## config.mk

```make
export PLATFORM = asap7
export DESIGN_NAME = bp_cache_dma_to_axi_lite
export DESIGN_NICKNAME = d
export VERILOG_FILES = /design/src/rtl/bp_cache_dma_to_axi_lite_pkg.sv /design/src/rtl/bp_cache_dma_to_axi_lite_counter.sv /design/src/rtl/bp_cache_dma_to_axi_lite.sv
export SDC_FILE = /design/constraint.sdc
export NUM_CORES = 1
export LEC_CHECK = 0
export BUFFER_PORTS_ARGS = -buffer_cell BUFx4_ASAP7_75t_R
export CORE_MARGIN = 3
export CORE_UTILIZATION = 54
export CORNER = TC
export CTS_BUF_LIST = BUFx2_ASAP7_75t_R
export DETAILED_ROUTE_END_ITERATION = 16
export PLACE_DENSITY = 0.92
export SLEW_MARGIN = 30
export SYNTH_ARGS = -nofsm -noshare
export SYNTH_HDL_FRONTEND = slang
export SYNTH_SLANG_ARGS = --single-unit
```

## constraint.sdc

```tcl
# times in ps, capacitances in fF
create_clock -name clk_i -period 1160 [get_ports clk_i]
set_input_delay 174 -clock clk_i [delete_from_list [all_inputs] [get_ports clk_i]]
set_output_delay 174 -clock clk_i [all_outputs]
set_load 1 [all_outputs]
```

## src/rtl/bp_cache_dma_to_axi_lite_pkg.sv

```systemverilog
// Shared types for the bsg_cache DMA to AXI4-Lite bridge: FSM states and AXI response codes.
package bp_cache_dma_to_axi_lite_pkg;

    typedef enum logic [2:0] {
        e_idle,
        e_rd_addr,
        e_rd_data,
        e_rd_out,
        e_wr_data,
        e_wr_req,
        e_wr_resp
    } dma_state_e;

    localparam logic [1:0] axi_resp_okay_lp   = 2'b00;
    localparam logic [1:0] axi_resp_exokay_lp = 2'b01;
    localparam logic [1:0] axi_resp_slverr_lp = 2'b10;
    localparam logic [1:0] axi_resp_decerr_lp = 2'b11;

    function automatic logic resp_is_error(input logic [1:0] resp);
        return resp != axi_resp_okay_lp;
    endfunction

endpackage

```

## src/rtl/bp_cache_dma_to_axi_lite_counter.sv

```systemverilog
// Beat counter with synchronous clear and increment, wrapping after max_val_p.
module bp_cache_dma_to_axi_lite_counter #(
    parameter int unsigned max_val_p = 7,
    parameter int unsigned width_p   = 3
) (
    input  logic               clk_i,
    input  logic               reset_n_i,
    input  logic               clear_i,
    input  logic               up_i,
    output logic [width_p-1:0] count_o
);

    always_ff @(posedge clk_i or negedge reset_n_i) begin
        if (!reset_n_i) begin
            count_o <= '0;
        end else if (clear_i) begin
            count_o <= width_p'(up_i);
        end else if (up_i) begin
            count_o <= (count_o == width_p'(max_val_p)) ? '0 : count_o + width_p'(1);
        end
    end

endmodule

```

## src/rtl/bp_cache_dma_to_axi_lite.sv

```systemverilog
// Converts bsg_cache block DMA packets into a serial stream of single-beat AXI4-Lite
// transactions, one fill word at a time, with at most one AXI transaction outstanding.
module bp_cache_dma_to_axi_lite
    import bp_cache_dma_to_axi_lite_pkg::*;
#(
    parameter int unsigned daddr_width_p    = 28,
    parameter int unsigned axi_addr_width_p = 28,
    parameter int unsigned fill_width_p     = 64,
    parameter int unsigned axi_data_width_p = 64,
    parameter int unsigned block_width_p    = 512
) (
    input  logic                          clk_i,
    input  logic                          reset_n_i,

    input  logic [daddr_width_p:0]        dma_pkt_i,
    input  logic                          dma_pkt_v_i,
    output logic                          dma_pkt_yumi_o,

    output logic [fill_width_p-1:0]       dma_data_o,
    output logic                          dma_data_v_o,
    input  logic                          dma_data_ready_and_i,

    input  logic [fill_width_p-1:0]       dma_data_i,
    input  logic                          dma_data_v_i,
    output logic                          dma_data_yumi_o,

    output logic [axi_addr_width_p-1:0]   araddr_o,
    output logic [2:0]                    arprot_o,
    output logic                          arvalid_o,
    input  logic                          arready_i,

    input  logic [axi_data_width_p-1:0]   rdata_i,
    input  logic [1:0]                    rresp_i,
    input  logic                          rvalid_i,
    output logic                          rready_o,

    output logic [axi_addr_width_p-1:0]   awaddr_o,
    output logic [2:0]                    awprot_o,
    output logic                          awvalid_o,
    input  logic                          awready_i,

    output logic [axi_data_width_p-1:0]   wdata_o,
    output logic [axi_data_width_p/8-1:0] wstrb_o,
    output logic                          wvalid_o,
    input  logic                          wready_i,

    input  logic [1:0]                    bresp_i,
    input  logic                          bvalid_i,
    output logic                          bready_o,

    output logic                          rd_error_o,
    output logic                          wr_error_o
);

    localparam int unsigned beats_lp     = block_width_p / fill_width_p;
    localparam int unsigned cnt_width_lp = (beats_lp > 1) ? $clog2(beats_lp) : 1;
    localparam logic [cnt_width_lp-1:0]     last_beat_lp  = cnt_width_lp'(beats_lp - 1);
    localparam logic [axi_addr_width_p-1:0] fill_bytes_lp = axi_addr_width_p'(fill_width_p / 8);

    if (fill_width_p != axi_data_width_p) begin : g_width_check
        $error("fill_width_p must equal axi_data_width_p");
    end
    if (block_width_p % fill_width_p != 0) begin : g_block_check
        $error("block_width_p must be a multiple of fill_width_p");
    end
    if (axi_addr_width_p > daddr_width_p) begin : g_addr_check
        $error("axi_addr_width_p must not exceed daddr_width_p");
    end

    dma_state_e                  state_q, state_d;
    logic [axi_addr_width_p-1:0] addr_q;
    logic [fill_width_p-1:0]     rdata_q, wdata_q;
    logic                        aw_done_q, w_done_q;
    logic                        rd_error_q, wr_error_q;
    logic [cnt_width_lp-1:0]     beat_cnt;
    logic                        cnt_clear, cnt_up;
    logic                        last_beat;

    bp_cache_dma_to_axi_lite_counter #(
        .max_val_p(beats_lp - 1),
        .width_p  (cnt_width_lp)
    ) beat_counter (
        .clk_i    (clk_i),
        .reset_n_i(reset_n_i),
        .clear_i  (cnt_clear),
        .up_i     (cnt_up),
        .count_o  (beat_cnt)
    );

    assign last_beat = (beat_cnt == last_beat_lp);

    // Beat address wraps naturally at the AXI address width.
    assign araddr_o   = addr_q + axi_addr_width_p'(beat_cnt) * fill_bytes_lp;
    assign awaddr_o   = araddr_o;
    assign arprot_o   = 3'b000;
    assign awprot_o   = 3'b000;
    assign wstrb_o    = '1;
    assign wdata_o    = wdata_q;
    assign dma_data_o = rdata_q;
    assign rd_error_o = rd_error_q;
    assign wr_error_o = wr_error_q;

    always_comb begin
        state_d         = state_q;
        cnt_clear       = 1'b0;
        cnt_up          = 1'b0;
        dma_pkt_yumi_o  = 1'b0;
        dma_data_v_o    = 1'b0;
        dma_data_yumi_o = 1'b0;
        arvalid_o       = 1'b0;
        rready_o        = 1'b0;
        awvalid_o       = 1'b0;
        wvalid_o        = 1'b0;
        bready_o        = 1'b0;
        case (state_q)
            e_idle: begin
                dma_pkt_yumi_o = dma_pkt_v_i;
                if (dma_pkt_v_i) begin
                    cnt_clear = 1'b1;
                    state_d   = dma_pkt_i[daddr_width_p] ? e_wr_data : e_rd_addr;
                end
            end
            e_rd_addr: begin
                arvalid_o = 1'b1;
                if (arready_i) state_d = e_rd_data;
            end
            e_rd_data: begin
                rready_o = 1'b1;
                if (rvalid_i) state_d = e_rd_out;
            end
            e_rd_out: begin
                dma_data_v_o = 1'b1;
                if (dma_data_ready_and_i) begin
                    cnt_up  = ~last_beat;
                    state_d = last_beat ? e_idle : e_rd_addr;
                end
            end
            e_wr_data: begin
                dma_data_yumi_o = dma_data_v_i;
                if (dma_data_v_i) state_d = e_wr_req;
            end
            e_wr_req: begin
                // AW and W handshake independently; either may finish first or both together.
                awvalid_o = ~aw_done_q;
                wvalid_o  = ~w_done_q;
                if ((aw_done_q | awready_i) & (w_done_q | wready_i)) state_d = e_wr_resp;
            end
            e_wr_resp: begin
                bready_o = 1'b1;
                if (bvalid_i) begin
                    cnt_up  = ~last_beat;
                    state_d = last_beat ? e_idle : e_wr_data;
                end
            end
            default: state_d = e_idle;
        endcase
    end

    always_ff @(posedge clk_i or negedge reset_n_i) begin
        if (!reset_n_i) begin
            state_q    <= e_idle;
            addr_q     <= '0;
            rdata_q    <= '0;
            wdata_q    <= '0;
            aw_done_q  <= 1'b0;
            w_done_q   <= 1'b0;
            rd_error_q <= 1'b0;
            wr_error_q <= 1'b0;
        end else begin
            state_q <= state_d;
            if (state_q == e_idle && dma_pkt_v_i) begin
                addr_q <= dma_pkt_i[axi_addr_width_p-1:0];
            end
            if (state_q == e_rd_data && rvalid_i) begin
                rdata_q <= rdata_i;
                if (resp_is_error(rresp_i)) rd_error_q <= 1'b1;
            end
            if (state_q == e_wr_data && dma_data_v_i) begin
                wdata_q   <= dma_data_i;
                aw_done_q <= 1'b0;
                w_done_q  <= 1'b0;
            end
            if (state_q == e_wr_req) begin
                if (awready_i) aw_done_q <= 1'b1;
                if (wready_i)  w_done_q  <= 1'b1;
            end
            if (state_q == e_wr_resp && bvalid_i && resp_is_error(bresp_i)) begin
                wr_error_q <= 1'b1;
            end
        end
    end

endmodule
```

==> results_dict.tcl, run 1 <==
set metrics [dict create \
    cp_cell_sequence "OA211x2 > OR5x1 > OR2x2 > OR3x1 > XOR2x2 > BUFx4" \
    routed_wl_mm 3.58 \
    status "finished clean" \
    vias 9038 \
    die_w_microns 20.6 \
    power.density_nw_per_um2 5700 \
    hpwlAfterDp_mm 2.90 \
    cts_buffers 17 \
    critPathCaptureType "output port" \
    clockBufferDepth 2 \
    setup_viol 0 \
    globalRouteOverflowTotal 0 \
    cts_tree "done" \
    place_congestion 0.552 \
    area_growth_pct 41.2 \
    leakage_nw 118 \
    setup_ws_ps 512 \
    drc 0 \
    grt_max_degree 132 \
    drive_gt1_frac 0.345 \
    synthTopCellsByArea "DFFASRHQNx1 (54%), AO21x1 (12%), NOR2x1 (7.0%)" \
    fin_skew_ps 8.54 \
    path_clk_slew_ps 51 \
    netlist_area_sq_um 116 \
    synth_xor_area_frac 0.0194 \
    dieArea_sq_um 426 \
    htree_levels 4 \
    synth_comb_area_leader "simple AND/OR/NAND/NOR gates" \
    fmax_mhz 1540 \
    rsz0062_at_grt "false" \
    async_flop_share 1.00 \
    yosys.area.top_type "DFFASRHQNx1" \
    synthFlopType "DFFASRHQNx1" \
    drtIter0Drc 285 \
    postCtsSetupBuffers 0 \
    n_antenna_cell 0 \
    dp.cells 1391 \
    min_period_ps 648 \
    core_sq_um 209 \
    nets 1481 \
    hold_viol 0 \
    total_power_mw 0.931 \
    min_from "wr_error_o$_DFFE_PN0P_" \
    fin_crit_sh 0.559 \
    critPathArrivalTime_ps 474 \
    holdPathStages 2 \
    rows 53 \
    die_h_microns 20.6 \
    max_stage_delay_ps 96 \
    io_buffers 364 \
    wire_per_inst_microns 2.50 \
    clk_latency_ps 88 \
    clockRootBuffer "BUFx2" \
    worstReg2RegStart "state_q[1]$_DFFE_PN0P_" \
    worst_slew_pin_slew_ps 204 \
    start_util 0.554 \
    grt_pass1_vias 8445 \
    yosysUniqueCellTypes 29 \
    fin_tns_setup_ps 0 \
    worst_slew_margin_rel 0.363 \
    peakVddDrop_uv 1890 \
    hp-class "reg -> reg" \
    postSynthAreaPerCell_sq_um 0.139 \
    firstDrtPassIters 3 \
    pre_cts_ws_ps 547 \
    yosys.area_share.adder 0.00177 \
    yosys.area_share.simple 0.168 \
    synth_compound_area_frac 0.152 \
    mostFrequentLayoutCells "BUFx4 (364), TIEHIx1 (174), DFFASRHQNx1 (166)" \
    synth_top_area_frac 0.544 \
    synth_seq_cells 166 \
    yosysSeqAreaShare 0.544 \
    power.switching_mw 0.329 \
    critPathMaxFanout 10 \
    cts-resized-gates 0 \
    drv_cap 0 \
    grt_pass1_wl_mm 5.14 \
    startpoint "beat_counter.count_o[1]$_DFFE_PN0P_" \
    power_frac_comb 0.531 \
    synthCells 830 \
    reg2reg_depth 6 \
    postCtsHoldBufs 0 \
    cp-start-kind "flip-flop" \
    io_pins 379 \
    p_clk_frac 0.102 \
    final_common_cell "BUFx4" \
    switching_share 0.354 \
    track_usage 0.0973 \
    critPathSlowestCell "DFFASRHQNx1" \
    ant_nets 0 \
    instances_no_fill 1428 \
    slew_violations 0 \
    via_per_inst 6.33 \
    critPathKind "reg -> out" \
    power.internal_mw 0.602 \
    clock_sinks 166 \
    crit_required_ps 986 \
    ys_warn_count 1 \
    seq_power_share 0.367 \
]
critical path: cells and delay by family (launching register included):
kind | cells | cell delay [ps]
DFF | 1 | 96
buffers and inverters | 1 | 24
xor gates and xnor gates | 1 | 37
and+or+nand+nor | 3 | 170
AOI/OAI and AO/OA | 1 | 56
final cells by class:
class                      count  area (sq um)
clock buffer                  17          1.24
tap                          106          3.09
clock inverter                15          2.96
tie                          180          7.87
multi-input combinational    425          39.4
timing repair buffer         373          39.4
sequential                   166          62.9
fill                         942          45.4
inverter                     146          6.40
cell usage after synthesis (2+ instances only):
cell,number
OA211x2,3
XOR2x2,11
AO21x1,162
NAND2x1,9
OR4x1,8
OR2x2,5
AND2x2,19
INVx1,145
OAI21x1,8
AOI21x1,5
OR5x1,2
XNOR2x2,3
BUFx6f,2
OA21x2,8
AND3x1,68
BUFx3,4
OR3x1,15
DFFASRHQNx1,166
AO32x1,2
BUFx2,85
NOR2x1,92
power by group through the flow:
stage / clock network (mW) / registers, mW / logic (mW)
floorplan: 0 / 0.337 / 0.289
global placement: 0 / 0.346 / 0.489
detailed placement: 0 / 0.348 / 0.494
CTS: 0.0958 / 0.342 / 0.496
global route: 0.101 / 0.347 / 0.521
finish: 0.0949 / 0.342 / 0.494
metrics by stage:
stage / area (sq um) / util / hold WS (ps)
after detailed placement: 157 / 0.754 / 68.7
after global routing: 163 / 0.783 / 69.6
final: 163 / 0.783 / 66.9
after global placement: 157 / 0.754 / 67.3
after floorplan: 123 / - / 69.3
after CTS: 162 / 0.774 / 66.6
worst paths after layout:
path                                             end  slack (ps)
setup reg to reg           dma_data_o[5]$_DFFE_PN0P_         727
hold reg to reg               wr_error_o$_DFFE_PN0P_          67
setup / recovery                        awaddr_o[21]         512
hold / removal                wr_error_o$_DFFE_PN0P_          67
min in group asynchronous    wdata_o[34]$_DFFE_PN0P_          86
max in group asynchronous     rd_error_o$_DFFE_PN0P_         926
kinds of logic (layout without fill, tap and decap cells):
logic type / count (synthesis) / after routing
buffers and inverters: 237 / 551
flip-flops: 166 / 166
AO/OA/AOI/OAI: 191 / 191
XOR/XNOR: 14 / 14
AND/OR/NAND/NOR: 219 / 219
adder cells (fa/ha/maj): 1 / 1
other: 2 / 180
state kept, by name, indices dropped and copies added, names as in the netlist:
name                  cells
rd_error_o                1
beat_counter.count_o      3
dma_data_o               64
state_q                   3
addr_q                   28
wr_error_o                1
wdata_o                  64
w_done_q                  1
aw_done_q                 1
per-layer routing:
metal | part of all wire | GRT usage | wire, microns | vias to the layer above
M1 | - | - | - | 3347
M7 | 0 | 0 | 0 | -
M5 | 0.11 | 0.0641 | 391 | 4
M6 | 0 | 0 | 0 | 2
M4 | 0.23 | 0.101 | 810 | 223
M2 | 0.29 | 0.176 | 1020 | 4650
M3 | 0.38 | 0.152 | 1350 | 812
Note: power is estimated with default switching activity, not from simulation.
==> inputs of run 2 (changes only) <==
CORE_UTILIZATION = 51   (was 54)
PLACE_DENSITY = 0.88   (was 0.92)
clock period = 670 ps   (was 1160 ps; I/O delays follow)
==> run 2 against run 1 <==
  * Global-route usage is 0.19 points lower
  * Total power is 72% higher
  * Critical path depth stayed put
  * Die area is 4.2% higher
  * Non-clock buffer count is 1 higher
  * Utilization is 4.0 points lower
  * Worst setup slack worse by 420 ps
==> results_dict.tcl, run 2 (synthesis gave the netlist of run 1 again) <==
set metrics [dict create \
    cp_cell_sequence "OA211x2 > OR5x1 > OR2x2 > OR3x1 > XOR2x2 > BUFx4" \
    io_pins 379 \
    n_fill_cell 1086 \
    fin_tns_setup_ps 0 \
    critPathSlowestCell "DFFASRHQNx1" \
    fin_crit_sh 0.858 \
    m3_length_mm 1.42 \
    m2_length_mm 1.01 \
    area_growth_pct 40.6 \
    firstDrtPassIters 4 \
    setup_viol 0 \
    die_h_microns 21.1 \
    power_frac_comb 0.533 \
    vias 9087 \
    htree_levels 4 \
    reg2reg_depth 5 \
    hpwlAfterDp_mm 3.02 \
    rrSetupSlack_ps 277 \
    drtIter0Drc 332 \
    start_util 0.528 \
    min_period_ps 575 \
    clockBufferDepth 2 \
    reg2reg_to "dma_data_o[36]$_DFFE_PN0P_" \
    cts_tree "done" \
    io_buffers 364 \
    critPathBufInv 1 \
    cp-start-kind "flip-flop" \
    dp.cells 1396 \
    dieArea_sq_um 443 \
    worstReg2RegStart "state_q[1]$_DFFE_PN0P_" \
    final_common_cell "BUFx4" \
    cts_buffers 17 \
    max_stage_delay_ps 94 \
    nets 1482 \
    slew_violations 0 \
    fmax_mhz 1740 \
    clockRootBuffer "BUFx2" \
    place_congestion 0.569 \
    worst_slew_margin_rel 0.472 \
    n_antenna_cell 0 \
    multi_input_area_sq_um 39.4 \
    power.switching_mw 0.565 \
    power.density_nw_per_um2 9850 \
    rows 54 \
    instances_no_fill 1430 \
    wire_per_inst_microns 2.56 \
    critPathArrivalTime_ps 474 \
    worst_slew_pin_slew_ps 169 \
    critPathKind "reg -> out" \
    core_sq_um 219 \
    clk_latency_ps 86 \
    crit_required_ps 570 \
    cts-resized-gates 0 \
    power.internal_mw 1.04 \
    routed_wl_mm 3.66 \
    path_depth 6 \
    leakage_nw 117 \
    rsz0062_at_grt "false" \
    globalRouteOverflowTotal 0 \
    route.m4.wl_microns 900 \
    grt_max_degree 131 \
    clock_sinks 166 \
    switching_share 0.353 \
    critPathCaptureType "output port" \
    hold_viol 0 \
    hp-class "in -> async" \
    die_w_microns 21.1 \
    critPathMaxFanout 10 \
    grt_pass1_vias 8432 \
    drc 0 \
    peakVddDrop_uv 4550 \
    mostFrequentLayoutCells "BUFx4 (364), TIEHIx1 (174), DFFASRHQNx1 (166)" \
    seqCellArea_sq_um 62.9 \
    seq_power_share 0.370 \
    finalHoldWorstSlack_ps 24.8 \
    ant_nets 0 \
    path_clk_slew_ps 48 \
    p_clk_frac 0.097 \
    cp_top_family "simple AND/OR/NAND/NOR gates" \
    final_util 0.743 \
    drive_gt1_frac 0.345 \
    track_usage 0.0953 \
    fin_skew_ps 8.56 \
    status "finished clean" \
    grt_pass1_wl_mm 5.13 \
    via_per_inst 6.35 \
    drv_cap 0 \
]
run 2: layout make-up:
cell class / count / share of cell area
sequential: 166 / 0.387
timing repair buffer: 374 / 0.243
multi-input combinational: 425 / 0.242
clock inverter: 14 / 0.0128
inverter: 146 / 0.0394
tap: 108 / 0.0194
tie: 180 / 0.0484
clock buffer: 17 / 0.00762
run 2: per-layer routing:
layer,vias up,GRT usage,share of wire
M4,195,0.101,0.25
M2,4717,0.173,0.28
M3,827,0.157,0.39
M7,-,0,0
M5,0,0.0487,0.090
M6,0,0,0
M1,3348,-,-
run 2: worst max path at each step:
stage | start | end | slack, ps
3_3_place_gp | beat_counter.count_o[1]$_DFFE_PN0P_ | awaddr_o[25] | 204
5_1_grt | beat_counter.count_o[1]$_DFFE_PN0P_ | awaddr_o[23] | 73
3_5_place_dp | beat_counter.count_o[1]$_DFFE_PN0P_ | araddr_o[23] | 195
2_1_floorplan | beat_counter.count_o[1]$_DFFE_PN0P_ | awaddr_o[21] | 229
4_1_cts | beat_counter.count_o[1]$_DFFE_PN0P_ | awaddr_o[23] | 93
6_report | beat_counter.count_o[1]$_DFFE_PN0P_ | awaddr_o[23] | 95
run 2: metrics by stage:
stage | instance area [sq um] | worst slack, ps | total power, mW
after floorplan | 123 | 229 | 1.08
after global placement | 157 | 204 | 1.45
after detailed placement | 158 | 195 | 1.46
after CTS | 162 | 92.6 | 1.61
after global routing | 163 | 72.6 | 1.67
final | 163 | 95.0 | 1.60
run 2: power by group through the flow:
| stage | clock [mW] | combinational [mW] | sequential [mW] |
|---|---|---|---|
| final | 0.155 | 0.854 | 0.593 |
| after global routing | 0.166 | 0.901 | 0.601 |
| after CTS | 0.157 | 0.862 | 0.593 |
| after detailed placement | 0 | 0.859 | 0.604 |
| after global placement | 0 | 0.848 | 0.599 |
| after floorplan | 0 | 0.500 | 0.583 |
run 2: repair_timing:
action                                 in CTS  in global routing
hold buffers                                0                  1
endpoints found under the hold margin       0                 13
setup buffers                               0                  0
run 2: worst register-to-register path, stage by stage, from the launching register on:
cell	delay (ps)
DFFASRHQNx1	103
INVx1	45
AND3x1	71
BUFx3	81
AND3x1	57
AO21x1	19
==> inputs of run 3 (changes only) <==
RECOVER_POWER = 100   (was unset)
==> run 3 against run 2 <==
  * Clock power barely moved
  * Critical path depth did not move
  * Maximum frequency rose by 0.18%
  * Sequential cell count did not move
  * Non-clock buffer count did not move
  * Global-route usage did not move
  * Die area did not move
  * Cell count did not move
  * Critical endpoint unchanged
  * Largest power group unchanged
==> results_dict.tcl, run 3 (synthesis gave the netlist of run 1 again) <==
set metrics [dict create \
    clk_latency_ps 87 \
    final_common_cell "BUFx4" \
    hp-class "in -> async" \
    nets 1482 \
    routed.top_layer "M5" \
    peakVddDrop_uv 4550 \
    via_per_inst 6.37 \
    rrSetupSlack_ps 144 \
    status "finished clean" \
    m3_length_mm 1.42 \
    drv_cap 0 \
    fin_skew_ps 8.65 \
    rows 54 \
    min_period_ps 574 \
    postPlaceCellArea_sq_um 158 \
    crit_required_ps 570 \
    hold_viol 0 \
    setup_viol 0 \
    slew_violations 0 \
    p_clk_frac 0.097 \
    fin_tns_setup_ps 0 \
    clockRootBuffer "BUFx2" \
    final_area_sq_um 161 \
    globalRouteOverflowTotal 0 \
    grt_pass1_vias 8432 \
    critPathCaptureType "output port" \
    fin_crit_sh 0.857 \
    cts_buffers 17 \
    start_util 0.528 \
    reg2reg_depth 7 \
    htree_levels 4 \
    seq_power_share 0.371 \
    io_pins 379 \
    worstReg2RegStart "state_q[2]$_DFFE_PN0P_" \
    leakage_nw 114 \
    critPathMaxFanout 10 \
    grt_pass1_wl_mm 5.13 \
    dieArea_sq_um 443 \
    wire_per_inst_microns 2.56 \
    dp.cells 1396 \
    vias 9115 \
    multi_input_area_sq_um 39.4 \
    power_frac_comb 0.533 \
    cts_tree "done" \
    grt_max_degree 131 \
    fmax_mhz 1740 \
    power.internal_mw 1.03 \
    firstDrtPassIters 4 \
    power.switching_mw 0.565 \
    die_h_microns 21.1 \
    worst_slew_margin_rel 0.0329 \
    n_fill_cell 1091 \
    power.density_nw_per_um2 9910 \
    routed_wl_mm 3.66 \
    ant_nets 0 \
    track_usage 0.0953 \
    critPathKind "reg -> out" \
    n_antenna_cell 0 \
    place_congestion 0.569 \
    cp-start-kind "flip-flop" \
    clock_sinks 166 \
    clockBufferDepth 2 \
    reg2reg_to "wdata_o[44]$_DFFE_PN0P_" \
    rsz0062_at_grt "false" \
    die_w_microns 21.1 \
    seqCellArea_sq_um 62.9 \
    mostFrequentLayoutCells "BUFx4 (363), TIEHIx1 (174), DFFASRHQNx1 (166)" \
    io_buffers 364 \
    critPathArrivalTime_ps 473 \
    switching_share 0.353 \
    startpoint "beat_counter.count_o[1]$_DFFE_PN0P_" \
    m2_length_mm 1.01 \
    endpoint "awaddr_o[23]" \
    worst_slew_pin_slew_ps 309 \
    route.m4.wl_microns 901 \
    instances_no_fill 1430 \
    drc 0 \
    postCtsSetupBuffers 0 \
    area_growth_pct 39.5 \
    drtIter0Drc 300 \
    core_sq_um 219 \
    hpwlAfterDp_mm 3.02 \
    drive_gt1_frac 0.345 \
    path_clk_slew_ps 47 \
]
==> run 3: changes by cell type in the layout (fill, tap and decap cells not counted) <==
| cell | before | now |
|---|---|---|
| BUFx2 | 18 | 27 |
| BUFx4 | 364 | 363 |
| BUFx3 | 3 | 0 |
| BUFx6f | 2 | 0 |
| BUFx24 | 4 | 1 |
==> run 3: final cells by class <==
type | instances | share of cell area
Tap cell | 108 | 0.0195
Sequential cell | 166 | 0.390
Clock inverter | 14 | 0.0129
Clock buffer | 17 | 0.00768
Inverter | 146 | 0.0397
Timing Repair Buffer | 374 | 0.237
Multi-Input combinational cell | 425 | 0.244
Tie cell | 180 | 0.0488
==> run 3: critical path, cell delays in order (launching register included) <==
cell,delay [ps]
DFFASRHQNx1,94
OA211x2,55
OR5x1,80
OR2x2,52
OR3x1,40
XOR2x2,37
BUFx4,24
==> run 3: repair_timing <==
item / 4_1_cts / 5_1_grt
resized for setup: 0 / 0
hold buffers: 0 / 1
endpoints found under the hold margin: 0 / 13
==> run 3: how the worst min path moves through the flow <==
stage                     slack (ps)                          to  depth (start not counted)                  startpoint
after floorplan                   69      rd_error_o$_DFFE_PN0P_                          2      rd_error_o$_DFFE_PN0P_
after global placement            68      rd_error_o$_DFFE_PN0P_                          2      rd_error_o$_DFFE_PN0P_
after detailed placement          70  dma_data_o[57]$_DFFE_PN0P_                          2  dma_data_o[57]$_DFFE_PN0P_
after CTS                          5     wdata_o[42]$_DFFE_PN0P_                          1                   reset_n_i
after global routing              16     wdata_o[42]$_DFFE_PN0P_                          2                   reset_n_i
final                             26      addr_q[11]$_DFFE_PN0P_                          2                   reset_n_i
==> run 3: per-layer routing <==
metal	vias to the layer above	track usage
M7	-	0
M6	0	0
M5	0	0.0487
M4	195	0.101
M3	830	0.157
M2	4742	0.173
M1	3348	-
==> run 3: through the flow <==
step                utilization  power [mW]  hold WS (ps)  setup WS, ps
finish                    0.737        1.60          26.4          96.1
global route              0.737        1.67          15.6          72.6
CTS                       0.739        1.61          4.59          92.6
detailed placement        0.723        1.46          69.7           195
global placement          0.719        1.45          67.9           204
floorplan                     -        1.08          69.3           229
==> run 3: power by group through the flow <==
stage / logic [mW] / registers [mW] / clock network [mW]
3_5_place_dp: 0.859 / 0.604 / 0
6_report: 0.852 / 0.593 / 0.155
2_1_floorplan: 0.500 / 0.583 / 0
5_1_grt: 0.898 / 0.601 / 0.166
3_3_place_gp: 0.848 / 0.599 / 0
4_1_cts: 0.862 / 0.593 / 0.157
